Note: the PDK is modified. The flow below ran on IHP SG13G2 with a modified .lib file, in which the cells' delays, pin capacitances and power were randomly rescaled. The results are therefore not those of the original IHP SG13G2. The other PDK files (.lef, .gds, wire RC) are unchanged.

File: src/rtl/factorial_pkg.sv
// Shared state encoding for the factorial datapath and its inverse.
// Latency: n/a (constants and types only).
// Backpressure: n/a.
// Holds the 3-bit FSM state constants and the curr_state width so benches
// decode curr_state identically for both blocks.
package factorial_pkg;

  localparam int STATE_W = 3;

  typedef enum logic [STATE_W-1:0] {
    IDLE  = 3'd0,
    INIT  = 3'd1,
    MULT  = 3'd2,
    CHECK = 3'd3,
    DONE  = 3'd4
  } state_e;

endpackage

File: src/rtl/inverse_factorial.sv
// Finds the largest n with n! <= value and flags whether n! == value exactly.
// Latency: 2 cycles for value 0, otherwise 2 + 2*n_out cycles (acceptance edge counted as cycle 1).
// Backpressure: done holds (results stable) while go stays high; returns to IDLE on the first go=0.
//
// Ports:
//   clk, rst_n  : rising-edge clock, asynchronous active-low reset
//   go          : start request, sampled only in IDLE
//   value       : operand, latched on the accepting edge and ignored afterwards
//   curr_state  : current FSM state (factorial_pkg encoding)
//   done        : result valid
//   n_out       : largest n with n! <= value
//   exact       : n_out! == value
module inverse_factorial
  import factorial_pkg::*;
#(
  parameter int SIZE = 8
) (
  input  logic               clk,
  input  logic               rst_n,
  input  logic               go,
  input  logic [SIZE-1:0]    value,
  output logic [STATE_W-1:0] curr_state,
  output logic               done,
  output logic [SIZE-1:0]    n_out,
  output logic               exact
);

  localparam logic [2*SIZE-1:0] ONE_W = {{(2*SIZE-1){1'b0}}, 1'b1};

  state_e            state;
  logic [SIZE-1:0]   val_q;
  logic [SIZE-1:0]   acc;
  logic [SIZE-1:0]   k;
  logic [2*SIZE-1:0] prod;

  // Full-width product: acc <= val_q < 2^SIZE and k+1 < 2^SIZE, so nothing is lost.
  logic [2*SIZE-1:0] acc_ext;
  logic [2*SIZE-1:0] k_ext;
  logic [2*SIZE-1:0] val_ext;
  logic [2*SIZE-1:0] prod_next;

  always_comb begin
    acc_ext   = {{SIZE{1'b0}}, acc};
    k_ext     = {{SIZE{1'b0}}, k};
    val_ext   = {{SIZE{1'b0}}, val_q};
    prod_next = acc_ext * (k_ext + ONE_W);
  end

  assign curr_state = state;

  always_ff @(posedge clk or negedge rst_n) begin
    if (!rst_n) begin
      state <= IDLE;
      val_q <= '0;
      acc   <= '0;
      k     <= '0;
      prod  <= '0;
      done  <= 1'b0;
      n_out <= '0;
      exact <= 1'b0;
    end else begin
      case (state)
        IDLE: begin
          if (go) begin
            val_q <= value;
            state <= INIT;
          end
        end

        INIT: begin
          acc <= {{(SIZE-1){1'b0}}, 1'b1};
          k   <= {{(SIZE-1){1'b0}}, 1'b1};
          if (val_q == '0) begin
            n_out <= '0;
            exact <= 1'b0;
            done  <= 1'b1;
            state <= DONE;
          end else begin
            state <= MULT;
          end
        end

        // Product is registered so the multiply and the compare sit in separate cycles.
        MULT: begin
          prod  <= prod_next;
          state <= CHECK;
        end

        CHECK: begin
          if (prod <= val_ext) begin
            acc   <= prod[SIZE-1:0];
            k     <= k + 1'b1;
            state <= MULT;
          end else begin
            // acc still holds k!, the last factorial that fit.
            n_out <= k;
            exact <= (acc == val_q);
            done  <= 1'b1;
            state <= DONE;
          end
        end

        DONE: begin
          if (!go) begin
            done  <= 1'b0;
            state <= IDLE;
          end
        end

        default: begin
          done  <= 1'b0;
          state <= IDLE;
        end
      endcase
    end
  end

endmodule
File: config.mk
export PLATFORM = ihp-sg13g2
export DESIGN_NAME = inverse_factorial
export DESIGN_NICKNAME = d
export VERILOG_FILES = /design/src/rtl/factorial_pkg.sv /design/src/rtl/inverse_factorial.sv
export SDC_FILE = /design/constraint.sdc
export NUM_CORES = 1
export LEC_CHECK = 0
export ABC_CLOCK_PERIOD_IN_PS = 2300
export BUFFER_PORTS_ARGS = -buffer_cell sg13g2_buf_1
export CAP_MARGIN = 20
export CORE_MARGIN = 20
export CORE_UTILIZATION = 30
export CTS_BUF_LIST = sg13g2_buf_8
export CTS_CLUSTER_DIAMETER = 40
export DETAILED_ROUTE_END_ITERATION = 10
export LIB_FILES = /design/modified/sg13g2_stdcell_typ_1p20V_25C.lib
export MAX_ROUTING_LAYER = Metal4
export PLACE_DENSITY = 0.55
export SLEW_MARGIN = 15
export SYNTH_ARGS = -nofsm -noshare
export SYNTH_HDL_FRONTEND = slang
export SYNTH_SLANG_ARGS = --single-unit
export TNS_END_PERCENT = 100
File: constraint.sdc
create_clock -name clk -period 2.3 [get_ports clk]
set_clock_uncertainty 0.05 [all_clocks]
set_input_delay 0.23 -clock clk [delete_from_list [all_inputs] [get_ports clk]]
set_output_delay 0.23 -clock clk [all_outputs]
set_load 0.005 [all_outputs]
File: ihp-sg13g2_excerpts/config.mk
# From ihp-sg13g2/config.mk (excerpt)
# A value set with ?= is a default, which the design's own settings replace.
export DONT_USE_CELLS += \
sg13g2_lgcp_1 \
sg13g2_sighold \
sg13g2_slgcp_1 \
sg13g2_dfrbp_2
export IO_PLACER_V ?= Metal2
export IO_PLACER_H ?= Metal3
export MIN_ROUTING_LAYER    ?= Metal2
export MAX_ROUTING_LAYER    ?= Metal5
File: ihp-sg13g2_excerpts/tech.lef
# From ihp-sg13g2/lef/sg13g2_tech.lef (excerpt)
LAYER Metal1
  TYPE ROUTING ;
  DIRECTION HORIZONTAL ;
  PITCH 0.42 ;
  WIDTH 0.16 ;
END Metal1
LAYER Metal2
  TYPE ROUTING ;
  DIRECTION VERTICAL ;
  PITCH 0.48 ;
  WIDTH 0.20 ;
END Metal2
LAYER Metal3
  TYPE ROUTING ;
  DIRECTION HORIZONTAL ;
  PITCH 0.42 ;
  WIDTH 0.20 ;
END Metal3
LAYER Metal4
  TYPE ROUTING ;
  DIRECTION VERTICAL ;
  PITCH 0.48 ;
  WIDTH 0.20 ;
END Metal4
LAYER Metal5
  TYPE ROUTING ;
  DIRECTION HORIZONTAL ;
  PITCH 0.42 ;
  WIDTH 0.20 ;
END Metal5
# From ihp-sg13g2/lef/sg13g2_stdcell.lef (excerpt)
SITE CoreSite
  CLASS CORE ;
  SIZE 0.48 BY 3.78 ;
END CoreSite
File: ihp-sg13g2_excerpts/setRC.tcl
# From ihp-sg13g2/setRC.tcl (excerpt)
# kohm/um and pF/um, for estimates until the routed wires are extracted.
set_layer_rc -layer Metal2 -resistance 2.53519E-03 -capacitance 1.69121E-04
set_layer_rc -layer Metal3 -resistance 1.54329E-03 -capacitance 1.82832E-04
set_layer_rc -layer Metal4 -resistance 6.31424E-04 -capacitance 1.66454E-04
set_layer_rc -layer Metal5 -resistance 6.84051E-04 -capacitance 8.57431E-05
set_wire_rc -signal -resistance 2.07259E-03 -capacitance 1.73072E-04
set_wire_rc -clock -resistance 2.48603E-03 -capacitance 1.44812E-04
File: ihp-sg13g2_excerpts/modified/cells.lib
/* modified .lib: these are not the original PDK's values */
/* Excerpt of the modified library that the flow read. Cells: for some kinds of gate, the type with
   the most total area after synthesis of the first run. Some cells of the worst setup path after
   synthesis of the first run are included. Some of that path's arcs have their delay table, with
   only the index points near the path's slews and loads. Of an arc's conditions, only those that
   set its delay on the path are kept. Further tables are examples, with their first few index
   points only. Other cells, attributes and tables are omitted. */
/* /design/modified/sg13g2_stdcell_typ_1p20V_25C.lib (modified) */
library (sg13g2_stdcell_typ_1p20V_25C) {
  delay_model : table_lookup;
  capacitive_load_unit (1,pf);
  leakage_power_unit : "1pW";
  time_unit : "1ns";
  voltage_unit : "1V";
  nom_voltage : 1.2;
  power_lut_template (POWER_7x7ds1) {
    variable_1 : input_transition_time;
    variable_2 : total_output_net_capacitance;
  }
  lu_table_template (TIMING_DELAY_7x7ds1) {
    variable_1 : input_net_transition;
    variable_2 : total_output_net_capacitance;
  }
  power_lut_template (passive_POWER_7x1ds1) {
    variable_1 : input_transition_time;
  }
  cell (sg13g2_a21o_1) {
    area : 12.7008;
    pin (X) {
      direction : "output";
      function : "((A1*A2)+B1)";
      max_capacitance : 0.3;
      timing () {
        related_pin : "A1";
        timing_sense : positive_unate;
        timing_type : combinational;
        when : "!B1";
        cell_fall (TIMING_DELAY_7x7ds1) {
          index_1 ("0.0186, 0.0966, 0.174");
          index_2 ("0.001, 0.0234");
          values ( \
            "0.0717844, 0.121423", \
            "0.0950929, 0.145259", \
            "0.110762, 0.162303" \
          );
        }
      }
    }
    pin (A1) {
      direction : "input";
      capacitance : 0.00241865;
    }
    pin (A2) {
      direction : "input";
      capacitance : 0.00249853;
    }
    pin (B1) {
      direction : "input";
      capacitance : 0.00234215;
    }
  }
  cell (sg13g2_a21oi_1) {
    area : 9.072;
    cell_leakage_power : 147.675;
    pin (Y) {
      direction : "output";
      function : "!((A1*A2)+B1)";
      max_capacitance : 0.3;
    }
    pin (A1) {
      direction : "input";
      capacitance : 0.00268239;
    }
    pin (A2) {
      direction : "input";
      capacitance : 0.00271405;
    }
    pin (B1) {
      direction : "input";
      capacitance : 0.00256168;
    }
  }
  cell (sg13g2_and2_1) {
    area : 9.072;
    cell_leakage_power : 187.15;
    pin (X) {
      direction : "output";
      function : "(A*B)";
      max_capacitance : 0.3;
    }
    pin (A) {
      direction : "input";
      capacitance : 0.00223745;
    }
    pin (B) {
      direction : "input";
      capacitance : 0.00223179;
    }
  }
  cell (sg13g2_and4_1) {
    area : 14.5152;
    pin (X) {
      direction : "output";
      function : "(A*B*C*D)";
      max_capacitance : 0.3;
      timing () {
        related_pin : "C";
        timing_sense : positive_unate;
        timing_type : combinational;
        cell_fall (TIMING_DELAY_7x7ds1) {
          index_1 ("0.0186, 0.0966, 0.174");
          index_2 ("0.001, 0.0234, 0.039");
          values ( \
            "0.0459818, 0.0829074, 0.105087", \
            "0.0703842, 0.107795, 0.130055", \
            "0.0872122, 0.125609, 0.14789" \
          );
        }
      }
    }
    pin (A) {
      direction : "input";
      capacitance : 0.0020854;
    }
    pin (B) {
      direction : "input";
      capacitance : 0.0021963;
    }
    pin (C) {
      direction : "input";
      capacitance : 0.00219225;
    }
    pin (D) {
      direction : "input";
      capacitance : 0.00219925;
    }
  }
  cell (sg13g2_buf_1) {
    area : 7.2576;
    cell_leakage_power : 91.5631;
    pin (X) {
      direction : "output";
      function : "A";
      max_capacitance : 0.3;
    }
    pin (A) {
      direction : "input";
      capacitance : 0.00187861;
    }
  }
  cell (sg13g2_buf_16) {
    area : 45.36;
    pin (X) {
      direction : "output";
      function : "A";
      max_capacitance : 4.8;
      timing () {
        related_pin : "A";
        timing_sense : positive_unate;
        timing_type : combinational;
        cell_rise (TIMING_DELAY_7x7ds1) {
          index_1 ("0.0186, 0.0966");
          index_2 ("0.001, 0.3744");
          values ( \
            "0.0402981, 0.0935582", \
            "0.0673992, 0.121519" \
          );
        }
      }
    }
    pin (A) {
      direction : "input";
      capacitance : 0.0141514;
    }
  }
  cell (sg13g2_dfrbpq_1) {
    area : 48.9888;
    cell_leakage_power : 633.04;
    pin (Q) {
      direction : "output";
      function : "IQ";
      max_capacitance : 0.3;
      timing () {
        related_pin : "CLK";
        timing_sense : non_unate;
        timing_type : rising_edge;
        cell_rise (TIMING_DELAY_7x7ds1) {
          index_1 ("0.0186, 0.0966, 0.174");
          index_2 ("0.001, 0.0234, 0.039");
          values ( \
            "0.12036, 0.170598, 0.203951", \
            "0.14929, 0.199971, 0.233413", \
            "0.169055, 0.219643, 0.253077" \
          );
        }
      }
    }
    pin (CLK) {
      direction : "input";
      capacitance : 0.00274198;
      internal_power () {
        rise_power (passive_POWER_7x1ds1) {
          index_1 ("0.0186, 0.0966, 0.174");
          values ( \
            "0.0115991, 0.0111935, 0.0112212" \
          );
        }
      }
    }
    pin (D) {
      direction : "input";
      capacitance : 0.00140542;
    }
    pin (RESET_B) {
      direction : "input";
      capacitance : 0.00503579;
    }
    ff (IQ,IQN) {
      clear : "RESET_B'";
      clocked_on : "CLK";
      next_state : "D";
    }
  }
  cell (sg13g2_inv_1) {
    area : 5.4432;
    cell_leakage_power : 42.2121;
    pin (Y) {
      direction : "output";
      function : "!(A)";
      max_capacitance : 0.3;
      timing () {
        related_pin : "A";
        timing_sense : negative_unate;
        timing_type : combinational;
        cell_rise (TIMING_DELAY_7x7ds1) {
          index_1 ("0.0186, 0.0966, 0.174");
          index_2 ("0.001, 0.0234");
          values ( \
            "0.0156292, 0.0645216", \
            "0.0302734, 0.096808", \
            "0.0375891, 0.122383" \
          );
        }
      }
    }
    pin (A) {
      direction : "input";
      capacitance : 0.00332624;
    }
  }
  cell (sg13g2_mux2_1) {
    area : 18.144;
    cell_leakage_power : 307.924;
    pin (X) {
      direction : "output";
      function : "(!S*A0)+(S*A1)";
      max_capacitance : 0.3;
      timing () {
        related_pin : "S";
        timing_sense : negative_unate;
        timing_type : combinational;
        when : "(A0 * !A1)";
        cell_fall (TIMING_DELAY_7x7ds1) {
          index_1 ("0.0186, 0.0966, 0.174");
          index_2 ("0.001, 0.0234, 0.039");
          values ( \
            "0.0831642, 0.12281, 0.144487", \
            "0.103195, 0.142798, 0.164548", \
            "0.11596, 0.155492, 0.177331" \
          );
        }
      }
    }
    pin (A0) {
      direction : "input";
      capacitance : 0.00344788;
    }
    pin (A1) {
      direction : "input";
      capacitance : 0.00357692;
    }
    pin (S) {
      direction : "input";
      capacitance : 0.00626238;
    }
  }
  cell (sg13g2_nand2_1) {
    area : 7.2576;
    cell_leakage_power : 115.369;
    pin (Y) {
      direction : "output";
      function : "!(A*B)";
      max_capacitance : 0.3;
      timing () {
        related_pin : "A";
        timing_sense : negative_unate;
        timing_type : combinational;
        cell_fall (TIMING_DELAY_7x7ds1) {
          index_1 ("0.0186, 0.0966");
          index_2 ("0.001, 0.0234");
          values ( \
            "0.0162806, 0.0670367", \
            "0.0285828, 0.0894235" \
          );
        }
      }
      internal_power () {
        related_pin : "B";
        rise_power (POWER_7x7ds1) {
          index_1 ("0.0186, 0.0966");
          index_2 ("0.001, 0.0234");
          values ( \
            "0.00276214, 0.00297105", \
            "0.00254612, 0.00277829" \
          );
        }
      }
    }
    pin (A) {
      direction : "input";
      capacitance : 0.00354969;
    }
    pin (B) {
      direction : "input";
      capacitance : 0.00366309;
    }
  }
  cell (sg13g2_nor2_1) {
    area : 7.2576;
    cell_leakage_power : 56.388;
    pin (Y) {
      direction : "output";
      function : "!(A+B)";
      max_capacitance : 0.3;
      timing () {
        related_pin : "A";
        timing_sense : negative_unate;
        timing_type : combinational;
        cell_fall (TIMING_DELAY_7x7ds1) {
          index_1 ("0.0186, 0.0966, 0.174");
          index_2 ("0.001, 0.0234, 0.039");
          values ( \
            "0.0145853, 0.0444625, 0.0645291", \
            "0.0298333, 0.0714833, 0.0930459", \
            "0.0385775, 0.0920141, 0.11719" \
          );
        }
      }
    }
    pin (A) {
      direction : "input";
      capacitance : 0.00294946;
    }
    pin (B) {
      direction : "input";
      capacitance : 0.00283149;
    }
  }
  cell (sg13g2_o21ai_1) {
    area : 9.072;
    cell_leakage_power : 157.034;
    pin (Y) {
      direction : "output";
      function : "!((A1+A2)*B1)";
      max_capacitance : 0.3;
      timing () {
        related_pin : "A1";
        timing_sense : negative_unate;
        timing_type : combinational;
        cell_rise (TIMING_DELAY_7x7ds1) {
          index_1 ("0.0186, 0.0966");
          index_2 ("0.001, 0.0234");
          values ( \
            "0.0454522, 0.152066", \
            "0.0648368, 0.174102" \
          );
        }
      }
      internal_power () {
        related_pin : "B1";
        rise_power (POWER_7x7ds1) {
          index_1 ("0.0186, 0.0966, 0.174");
          index_2 ("0.001, 0.0234, 0.039");
          values ( \
            "0.00167436, 0.0021821, 0.00217457", \
            "0.00152273, 0.00194875, 0.00198728", \
            "0.00166932, 0.00180573, 0.00194054" \
          );
        }
      }
    }
    pin (A1) {
      direction : "input";
      capacitance : 0.00286582;
    }
    pin (A2) {
      direction : "input";
      capacitance : 0.00283951;
    }
    pin (B1) {
      direction : "input";
      capacitance : 0.00272819;
    }
  }
  cell (sg13g2_or2_1) {
    area : 9.072;
    cell_leakage_power : 82.7244;
    pin (X) {
      direction : "output";
      function : "(A+B)";
      max_capacitance : 0.3;
      timing () {
        related_pin : "B";
        timing_sense : positive_unate;
        timing_type : combinational;
        cell_fall (TIMING_DELAY_7x7ds1) {
          index_1 ("0.0186, 0.0966, 0.174");
          index_2 ("0.001, 0.0234, 0.039");
          values ( \
            "0.0567708, 0.0995247, 0.12319", \
            "0.0778648, 0.12119, 0.145069", \
            "0.0928257, 0.137151, 0.161184" \
          );
        }
      }
    }
    pin (A) {
      direction : "input";
      capacitance : 0.00264156;
    }
    pin (B) {
      direction : "input";
      capacitance : 0.00245792;
    }
  }
  cell (sg13g2_xnor2_1) {
    area : 14.5152;
    cell_leakage_power : 257.092;
    pin (Y) {
      direction : "output";
      function : "!(A^B)";
      max_capacitance : 0.3;
      timing () {
        related_pin : "A";
        timing_sense : positive_unate;
        timing_type : combinational;
        when : "B";
        cell_fall (TIMING_DELAY_7x7ds1) {
          index_1 ("0.0186, 0.0966");
          index_2 ("0.001, 0.0234, 0.039");
          values ( \
            "0.0441397, 0.104129, 0.143981", \
            "0.0661751, 0.12629, 0.166234" \
          );
        }
      }
    }
    pin (A) {
      direction : "input";
      capacitance : 0.0047223;
    }
    pin (B) {
      direction : "input";
      capacitance : 0.00427418;
    }
  }
}
# results with the modified .lib
# Cells and area after synthesis of the first run, for the excerpt's cell types
[synth_cells_by_type]
columns = ["cell_type", "n", "total_area_um2"]
rows = [
  ["dfrbpq_1", 53, 2596.4],
  ["o21ai_1", 98, 889.1],
  ["nand2_1", 112, 812.9],
  ["xnor2_1", 54, 783.8],
  ["a21oi_1", 81, 734.8],
  ["nor2_1", 72, 522.5],
  ["buf_1", 57, 413.7],
  ["mux2_1", 21, 381.0],
  ["inv_1", 45, 244.9],
  ["a21o_1", 15, 190.5],
  ["and2_1", 21, 190.5],
  ["or2_1", 11, 99.8],
  ["buf_16", 2, 90.7],
  ["and4_1", 4, 58.1],
  ["other types (17)", 292, 3298.3],
  ["all cells", 938, 11307.1],
]

# Slew, load and delay along the worst setup path after synthesis of the first run
# Ideal clock, no wire load.
[synth_launch]
path_type = "register to register"
launch_clock_arrival_ns = 0.0000
[synth_path_arcs]
columns = ["cell_type", "pins", "edges", "input_transition_ns", "fanout", "load_pF", "arc_delay_ns"]
rows = [
  ["dfrbpq_1", "CLK -> Q", "rise -> rise", 0.0000, 1, 0.0144, 0.1434],
  ["buf_16", "A -> X", "rise -> rise", 0.0528, 8, 0.0366, 0.0573],
  ["and4_1", "B -> X", "rise -> rise", 0.0177, 1, 0.0072, 0.0947],
  ["buf_8", "A -> X", "rise -> rise", 0.0346, 8, 0.0434, 0.0578],
  ["mux2_1", "S -> X", "rise -> fall", 0.0256, 4, 0.0109, 0.1025],
  ["a21o_1", "B1 -> X", "fall -> fall", 0.0344, 2, 0.0047, 0.0839],
  ["and4_1", "C -> X", "fall -> fall", 0.0255, 1, 0.0018, 0.0496],
  ["buf_1", "A -> X", "fall -> fall", 0.0135, 5, 0.0140, 0.0594],
  ["or2_1", "B -> X", "fall -> fall", 0.0375, 2, 0.0074, 0.0740],
  ["xnor2_1", "A -> Y", "fall -> fall", 0.0269, 1, 0.0047, 0.0564],
  ["xnor2_1", "A -> Y", "fall -> fall", 0.0307, 3, 0.0109, 0.0741],
  ["xnor2_1", "A -> Y", "fall -> fall", 0.0523, 3, 0.0098, 0.0772],
  ["a21o_1", "A1 -> X", "fall -> fall", 0.0498, 3, 0.0095, 0.1000],
  ["a21o_1", "A1 -> X", "fall -> fall", 0.0364, 1, 0.0029, 0.0814],
  ["buf_4", "A -> X", "fall -> fall", 0.0217, 4, 0.0114, 0.0512],
  ["a22oi_1", "B2 -> Y", "fall -> rise", 0.0173, 1, 0.0032, 0.0479],
  ["buf_4", "A -> X", "rise -> rise", 0.0564, 7, 0.0245, 0.0795],
  ["nand2_1", "A -> Y", "rise -> fall", 0.0308, 3, 0.0080, 0.0345],
  ["a221oi_1", "A2 -> Y", "fall -> rise", 0.0333, 2, 0.0077, 0.1434],
  ["nor2_1", "A -> Y", "rise -> fall", 0.1281, 1, 0.0028, 0.0371],
  ["o21ai_1", "A1 -> Y", "fall -> rise", 0.0234, 2, 0.0072, 0.0760],
  ["nand3_1", "A -> Y", "rise -> fall", 0.0725, 3, 0.0103, 0.0654],
  ["o21ai_1", "A1 -> Y", "fall -> rise", 0.0614, 1, 0.0028, 0.0645],
  ["a221oi_1", "B2 -> Y", "rise -> fall", 0.0458, 1, 0.0049, 0.0603],
  ["a21oi_2", "B1 -> Y", "fall -> rise", 0.0584, 1, 0.0014, 0.0426],
]
[synth_capture]
arrival_ns = 1.8140
t_required_ns = 2.1583
setup_slack_ns = 0.3443

# results with the modified .lib
==> results.ini, run 1 <==
[sta]
hold_viol=0
relSlewSlack=0.916
setup_viol=0
fmax_mhz=473
fin_crit_sh=0.920
drv_slew=0
fin_crit_ns=2.12
worst_slew_pin_slew_ns=0.210
drv_fanout=0

[yosys]
avgSynthCellArea_um2=12.1
yosys.area.top_type_share=0.230
synth.most_common_cell=nand2_1
synth.distinct_cells=31
ys_ff_latch=53
ys_top_cells_by_area=dfrbpq_1 23%, o21ai_1 7.9%, nand2_1 7.2%
synth_warnings=1
synth_area_leader_cell=dfrbpq_1
synth_common_cells=112 x nand2_1, 98 x o21ai_1, 81 x a21oi_1, 72 x nor2_1, 57 x buf_1
yosysSeqAreaShare=0.230
synth_area_um2=11300
synth_cells=938
synth_ff_type=dfrbpq_1
synth_nets=949

[place]
place.gp.congestion=0.603
hpwl_um=22000
port_buffers=23
dp.cells=990
place_area_um2=11400

[drt]
wl_metal2_um=13800
routedWlPerCell_um=26.7
ant_nets=0
routed-wl-metal4_um=1150
drt-initial-drc-count=402
metal3_length_um=12300
drc=0
vias=6744
first_pass_iters=4
wl_um=27200
via_per_inst=6.62

[floorplan]
die_h_um=234
dieArea_um2=54800
start_util=0.309
rows=50
num_io_pins=24
coreArea_um2=36700
num_tap_cells=0
die_x_um=234

[layout]
syn2layout_area_growth_pct=4.70
nets=1029
final_area_um2=11800
fin_cells=1019
final_layout_size_suffix_gt1_frac=0.0442
final_util=0.323
antennaDiodeCount=0

[setup_path]
endpoint_kind=flop
cp_cell_sequence=buf_2, buf_1, nor2b_1, nand2_1, a221oi_1, buf_2, and2_1, and2_1, nor4_1, nand3_1, xor2_1, buf_1, and3_1, a21oi_1, a22oi_1, buf_1, nand3_1, a21oi_1, nor2_1, a221oi_1, or3_1, o21ai_1, xor2_1, o21ai_1
crit_top_cell=buf_1
cpPeakStageDelay_ns=0.20
cp.arrival_ns=2.09
cp-start-kind=flop
crit_required_ns=2.27
path_class=flop to flop
slowest_stage=dfrbpq_1
path_max_fanout=8

[clock_tree]
htreeDepth=3
cts_tree=built
hold_buffers=0
cts_made_buffers=9
clkSinkCount=53
insertion_delay_ns=0.12
clock-root-buffer=buf_8
clk_pin_slew_ns=0.02
cts_max_path_buffers=2

[power_and_ir_drop]
p_per_area_nw_per_um2=321
max-vdd-ir-drop_mv=7.42
total_power_mw=3.81
p_leak_nw=1150

[run]
drv_cap=0

[global_routing]
grt_pass1_vias=6535
grt_max_degree=9
antenna_found_initial=0
grt.overflow.total=0
grt_usage=0.0910
grt_pass1_wl_um=42900

[hold_path]
hold_path.class=flop to flop

[outcome]
status=finished, final reports clean

cell families (layout without fill, tap and decap cells):
kind of cell	Yosys count	count (layout)	synth area share
AND/OR/NAND/NOR	366	366	0.276
AO/OA/AOI/OAI	271	271	0.241
buffers and inverters	141	222	0.108
XOR/XNOR	86	86	0.110
flip-flops	53	53	0.230
multiplexers	21	21	0.0337
worst paths after layout:
kind | start | to | slack, ns | depth (start not counted)
worst min-delay path | prod[14] | prod[14] | 0.15 | 2
max in group asynchronous | rst_n | prod[11] | 1.47 | 4
worst min register to register | prod[14] | prod[14] | 0.15 | 2
worst max-delay path | k[4] | prod[12] | 0.18 | 24
min in group asynchronous | rst_n | prod[0] | 0.24 | 1
worst max register to register | k[4] | prod[12] | 0.18 | 24
area by class of cell:
class,count,area (um2)
clock inverter,3,16.3
sequential,53,2600
multi-input combinational,744,7520
inverter,45,245
fill,2536,24800
clock buffer,9,212
timing repair buffer,165,1250
stage by stage:
stage	worst slack (ns)	hold slack, ns	setup TNS (ns)
floorplan	0.344	0.136	0
finish	0.185	0.149	0
global placement	0.0607	0.144	0
global route	-0.00457	0.161	-0.00457
CTS	0.0632	0.150	0
detailed placement	0.0959	0.146	0
what timing repair did:
| item | CTS | global route |
|---|---|---|
| resized for setup | 0 | 18 |
| endpoints found under the setup margin | 0 | 4 |
| setup buffers | 0 | 17 |
sequential cells by signal, indices dropped and copies added (netlist names):
name,flops
curr_state,3
prod,16
k,8
acc,8
exact,1
val_q,8
done,1
n_out,8
worst max-delay path, delay by kind of cell, from the launching register on:
family | cells | cell delay, ns
xor gates and xnor gates | 2 | 0.14
DFF | 1 | 0.20
buffers and inverters | 5 | 0.50
AOI/OAI and AO/OA | 7 | 0.60
and+or+nand+nor | 10 | 0.54
where the power goes:
part,total (mW),internal [mW],switching [mW]
Sequential,1.80,1.63,0.170
Combinational,1.45,0.588,0.866
Clock,0.557,0.329,0.227
Total,3.81,2.54,1.26
routing by layer:
metal,GRT usage,part of all wire,vias up
Metal1,-,-,3428
Metal4,0.0000801,0.042,0
Metal3,0.106,0.45,201
Metal2,0.162,0.51,3115
Metal5,-,0,-
cells in the final DEF (no fill, tap or decap), types with 7 or more instances in the layout:
cell type	instances
buf_2	24
nand4_1	13
a22oi_1	55
nand2b_1	27
inv_1	48
nor2b_1	18
xnor2_1	54
o21ai_1	98
a221oi_1	19
nor2_1	71
xor2_1	32
nor3_1	24
and3_1	9
dfrbpq_1	51
mux2_1	21
nand3b_1	7
buf_8	9
buf_1	140
nand3_1	32
nand2_1	112
a21o_1	15
and2_1	21
nor4_1	10
or2_1	11
a21oi_1	80
(Power assumes the default switching activity.)
==> run 2: changes to the inputs <==
Settings changed: GPL_TIMING_DRIVEN set to 0, REMOVE_ABC_BUFFERS set to 1.
# results with the modified .lib
==> run 2 against run 1 <==
  * Final cell count up 4.4%
  * Die area unchanged
  * Routed wire length up 7.7%
  * Non-clock buffer count up 45
  * Fmax down 5.2%
  * Clock power up 0.7%
  * Via count up 5.5%
  * Clock-buffer cell count unchanged
  * Highest routed layer unchanged
==> results.ini, run 2 (same netlist as run 1, synthesis figures left out) <==
[power_and_ir_drop]
p_per_area_nw_per_um2=317
max-vdd-ir-drop_mv=6.43
total_power_mw=3.97
p_leak_nw=1140

[layout]
final_util=0.342
final_common_cell=buf_1
nets=1074
final_area_um2=12500
fill_cells=2532
syn2layout_area_growth_pct=10.7
final_layout_size_suffix_gt1_frac=0.0846
multiInputGateArea_um2=7580
seqCellArea_um2=2610
antennaDiodeCount=0
largest_reg_flops=16
fin_cells=1064
top_register=prod
most-common-layout-cells=162 x buf_1, 110 x nand2_1, 98 x o21ai_1

[setup_path]
endpoint_kind=flop
path_max_fanout=8
reg2regPathDepth=26
r2r-end=prod[11]
reg2reg_slack_ns=0.07
cp.arrival_ns=2.21
reg2reg_from=k[5]
cp-start-kind=flop
path_class=flop to flop
crit_required_ns=2.28

[run]
drv_cap=0

[clock_tree]
insertion_delay_ns=0.12
cts_tree=built
clkSinkCount=53
cts_max_path_buffers=2
clock-root-buffer=buf_8
htreeDepth=3
cts_made_buffers=9
clk_pin_slew_ns=0.02

[global_routing]
grt_pass1_vias=6733
grt_usage=0.0950
grt_pass1_wl_um=44600
grt_max_degree=9
grt.overflow.total=0
antenna_found_initial=0

[drt]
drc=0
ant_nets=0
routed-wl-metal4_um=1930
drt-initial-drc-count=515
wl_metal2_um=14900
first_pass_iters=7
vias=7117
wl_um=29300
via_per_inst=6.69
routedWlPerCell_um=27.5
metal3_length_um=12500

[sta]
holdWs_ns=0.149
relSlewSlack=0.887
rsz0062_at_grt=true
drv_fanout=0
hold_viol=0
setup_viol=0
fin_crit_ns=2.23
fmax_mhz=448
worst_slew_pin_slew_ns=0.283
fin_crit_sh=0.970
drv_slew=0

[place]
place_area_um2=11200
place.gp.congestion=0.563
port_buffers=23
dp.cells=968
hpwl_um=22200

[floorplan]
rows=50
die_h_um=234
num_tap_cells=0
num_io_pins=24
start_util=0.309
coreArea_um2=36700
die_x_um=234
dieArea_um2=54800

[hold_path]
hold-path-endpoint=prod[13]
hold_path_depth=2
hold_path.class=flop to flop
min_from=prod[13]

[outcome]
status=finished, final reports clean

-- run 2: routing by layer --
layer / up-vias / GRT usage / part of all wire
Metal1: 3524 / - / -
Metal2: 3316 / 0.177 / 0.51
Metal3: 277 / 0.104 / 0.43
Metal4: 0 / 0.00176 / 0.066
Metal5: - / - / 0
-- run 2: where the power goes --
group,switching [mW],internal (mW)
combinational,0.932,0.692
clock,0.231,0.329
sequential,0.158,1.63
-- run 2: layout make-up --
type | count | share of cell area
clock inverter | 3 | 0.00130
inverter | 45 | 0.0199
sequential | 53 | 0.209
multi-input combinational | 744 | 0.606
clock buffer | 9 | 0.0170
timing repair buffer | 210 | 0.148
-- run 2: how the worst max path moves through the flow --
stage	from	endpoint	slack, ns	cells after the start
after floorplan	k[0]	prod[15]	-0.10	19
after global placement	k[0]	prod[15]	-0.82	18
after detailed placement	k[1]	prod[15]	-0.76	25
after CTS	k[1]	prod[15]	0.0003	23
after global routing	k[5]	prod[14]	-0.09	24
final	k[5]	prod[11]	0.07	26
-- run 2: worst max-delay path: stages, from the launching register on --
cell and delay, ns:
dfrbpq_1 0.17, buf_1 0.13, buf_1 0.14, and2_1 0.14
nand3_1 0.10, a221oi_1 0.14, buf_2 0.11, and2_1 0.07
and2_1 0.05, nor4_1 0.02, nand3_1 0.03, xor2_1 0.09
a21oi_2 0.04, a21o_1 0.10, buf_1 0.06, a221oi_1 0.13
nor4_2 0.05, a221oi_1 0.09, buf_1 0.07, buf_1 0.04
buf_1 0.04, buf_1 0.04, buf_1 0.04, buf_1 0.04
buf_1 0.04, xnor2_1 0.05, mux2_1 0.06
-- run 2: through the flow --
step | setup TNS, ns | setup WS [ns]
floorplan | -0.239 | -0.104
global placement | -4.33 | -0.821
detailed placement | -3.79 | -0.761
CTS | 0 | 0.000255
global route | -0.277 | -0.0873
finish | 0 | 0.0687
-- run 2: repair_timing --
action | in CTS | in global routing
setup buffers | 45 | 48
resized for setup | 32 | 58
hold buffers | 0 | 0
pin swaps | 26 | 47
endpoints found under the setup margin | 8 | 5
hold endpoints to repair | 0 | 0
==> run 3: changes to the inputs <==
Settings changed: ABC_AREA set to 1, PLACE_DENSITY 0.55 to 0.56.
# results with the modified .lib
==> run 3 against run 2 <==
  * Global-route usage down 2.1 points
  * Largest power group unchanged
  * Combinational power down 44%
  * Critical path type unchanged
  * Largest cell class unchanged
  * Setup slack better by 0.42 ns
==> results.ini, run 3 <==
[clock_tree]
clk_pin_slew_ns=0.02
cts_made_buffers=9
postCtsSetupBuffers=0
clock-root-buffer=buf_8
cts_resized=0
cts_max_path_buffers=2
hold_buffers=0
clkSinkCount=53
htreeDepth=3
cts_tree=built
insertion_delay_ns=0.12

[drt]
top_layer=Metal4
routedWlPerCell_um=22.0
via_per_inst=5.77
drc=0
wl_metal2_um=8640
routed-wl-metal4_um=532
vias=4544
wl_um=17300
drt-initial-drc-count=175
first_pass_iters=4
metal3_length_um=8130
ant_nets=0

[run]
drv_cap=0

[sta]
hold_viol=0
worst_slew_pin_slew_ns=0.238
setup_viol=0
drv_slew=0
fin_crit_sh=0.787
drv_fanout=0
layout_setup_ws_ns=0.490
fin_crit_ns=1.81
tns_ns=0
rsz0062_at_grt=false
relSlewSlack=0.905
fmax_mhz=552

[layout]
nets=797
final_layout_size_suffix_gt1_frac=0.0419
top_register=prod
fill_cells=1998
most-common-layout-cells=211 x nand2_1, 82 x inv_1, 75 x nand3_1
largest_reg_flops=16
seqCellArea_um2=2600
multiInputGateArea_um2=5400
syn2layout_area_growth_pct=4.42
final_area_um2=9040
antennaDiodeCount=0
final_common_cell=nand2_1
final_util=0.321

[global_routing]
grt.overflow.total=0
grt_usage=0.0743
grt_max_degree=9
antenna_found_initial=0
grt_pass1_wl_um=27900
grt_pass1_vias=4558

[setup_path]
crit_family=simple AND/OR/NAND/NOR gates
cp-start-kind=flop
path_max_fanout=8
crit_top_cell=nand2_1
endpoint_kind=flop
cp.arrival_ns=1.79
cpPeakStageDelay_ns=0.19
slowest_stage=dfrbpq_1
path_class=flop to flop
crit_required_ns=2.28
crit_buf_inv=3

[power_and_ir_drop]
p_per_area_nw_per_um2=355
p_leak_nw=886
max-vdd-ir-drop_mv=12.1

[place]
dp_slack_ns=0.495
place_area_um2=8810
hpwl_um=14200
port_buffers=23
place.gp.congestion=0.586

[outcome]
status=finished, final reports clean

[yosys]
yosysSeqAreaShare=0.300
synth_cells=745
synth_area_um2=8660
avgSynthCellArea_um2=11.6
synth_common_cells=211 x nand2_1, 79 x inv_1, 75 x nand3_1, 59 x o21ai_1, 57 x nor2_1
ys_ff_latch=53
synth_warnings=1
synth_area_leader_cell=dfrbpq_1
synth.distinct_cells=29
synth_ff_type=dfrbpq_1
ys_top_cells_by_area=dfrbpq_1 30%, nand2_1 18%, nand3_1 7.9%
synth.most_common_cell=nand2_1
yosys.area.top_type_share=0.300

[floorplan]
die_h_um=210
num_tap_cells=0
num_io_pins=24
rows=44
coreArea_um2=28200
dieArea_um2=44100
die_x_um=210
start_util=0.307

[hold_path]
hold_path.class=flop to flop

[run 3: report_power, final]
part	internal (mW)	switching [mW]	total [mW]
sequential	1.61	0.143	1.75
combinational	0.314	0.593	0.907
clock	0.329	0.223	0.553
total	2.25	0.959	3.21
[run 3: layout make-up]
cell class	count	area share
clock inverter	3	0.00181
sequential	53	0.287
timing repair buffer	50	0.0401
clock buffer	9	0.0235
multi-input combinational	590	0.597
inverter	82	0.0500
[run 3: metrics by stage]
step                      total power, mW  hold WS (ns)  instances
after detailed placement             2.66         0.146        775
final                                3.21         0.150        787
after CTS                            3.22         0.151        787
after floorplan                      2.30         0.138        725
after global routing                 3.38         0.157        787
after global placement               2.60         0.145        748
[run 3: worst reg2reg max path, delay by kind of cell (launching register included)]
| kind | cells | stage delay (ns) |
|---|---|---|
| flops | 1 | 0.19 |
| buf+inv | 3 | 0.34 |
| simple gates | 31 | 1.07 |
| compound gates | 1 | 0.09 |
[run 3: worst paths after layout]
kind | startpoint | end | slack (ns) | cells past startpoint
worst max-delay path | acc[3] | prod[15] | 0.49 | 35
worst min-delay path | prod[15] | prod[15] | 0.15 | 2
worst max register to register | acc[3] | prod[15] | 0.49 | 35
worst min register to register | prod[15] | prod[15] | 0.15 | 2
max in group asynchronous | rst_n | acc[0] | 1.51 | 4
min in group asynchronous | rst_n | k[7] | 0.32 | 2
[run 3: cells by family after synthesis]
| group | synth area share |
|---|---|
| and+or+nand+nor | 0.390 |
| DFF | 0.300 |
| muxes | 0.00210 |
| AOI/OAI and AO/OA | 0.109 |
| xor gates and xnor gates | 0.122 |
| buffers and inverters | 0.0763 |
[run 3: metal layers]
layer,global-route usage,vias up
Metal5,-,-
Metal4,0,0
Metal3,0.0933,61
Metal2,0.124,1986
Metal1,-,2497
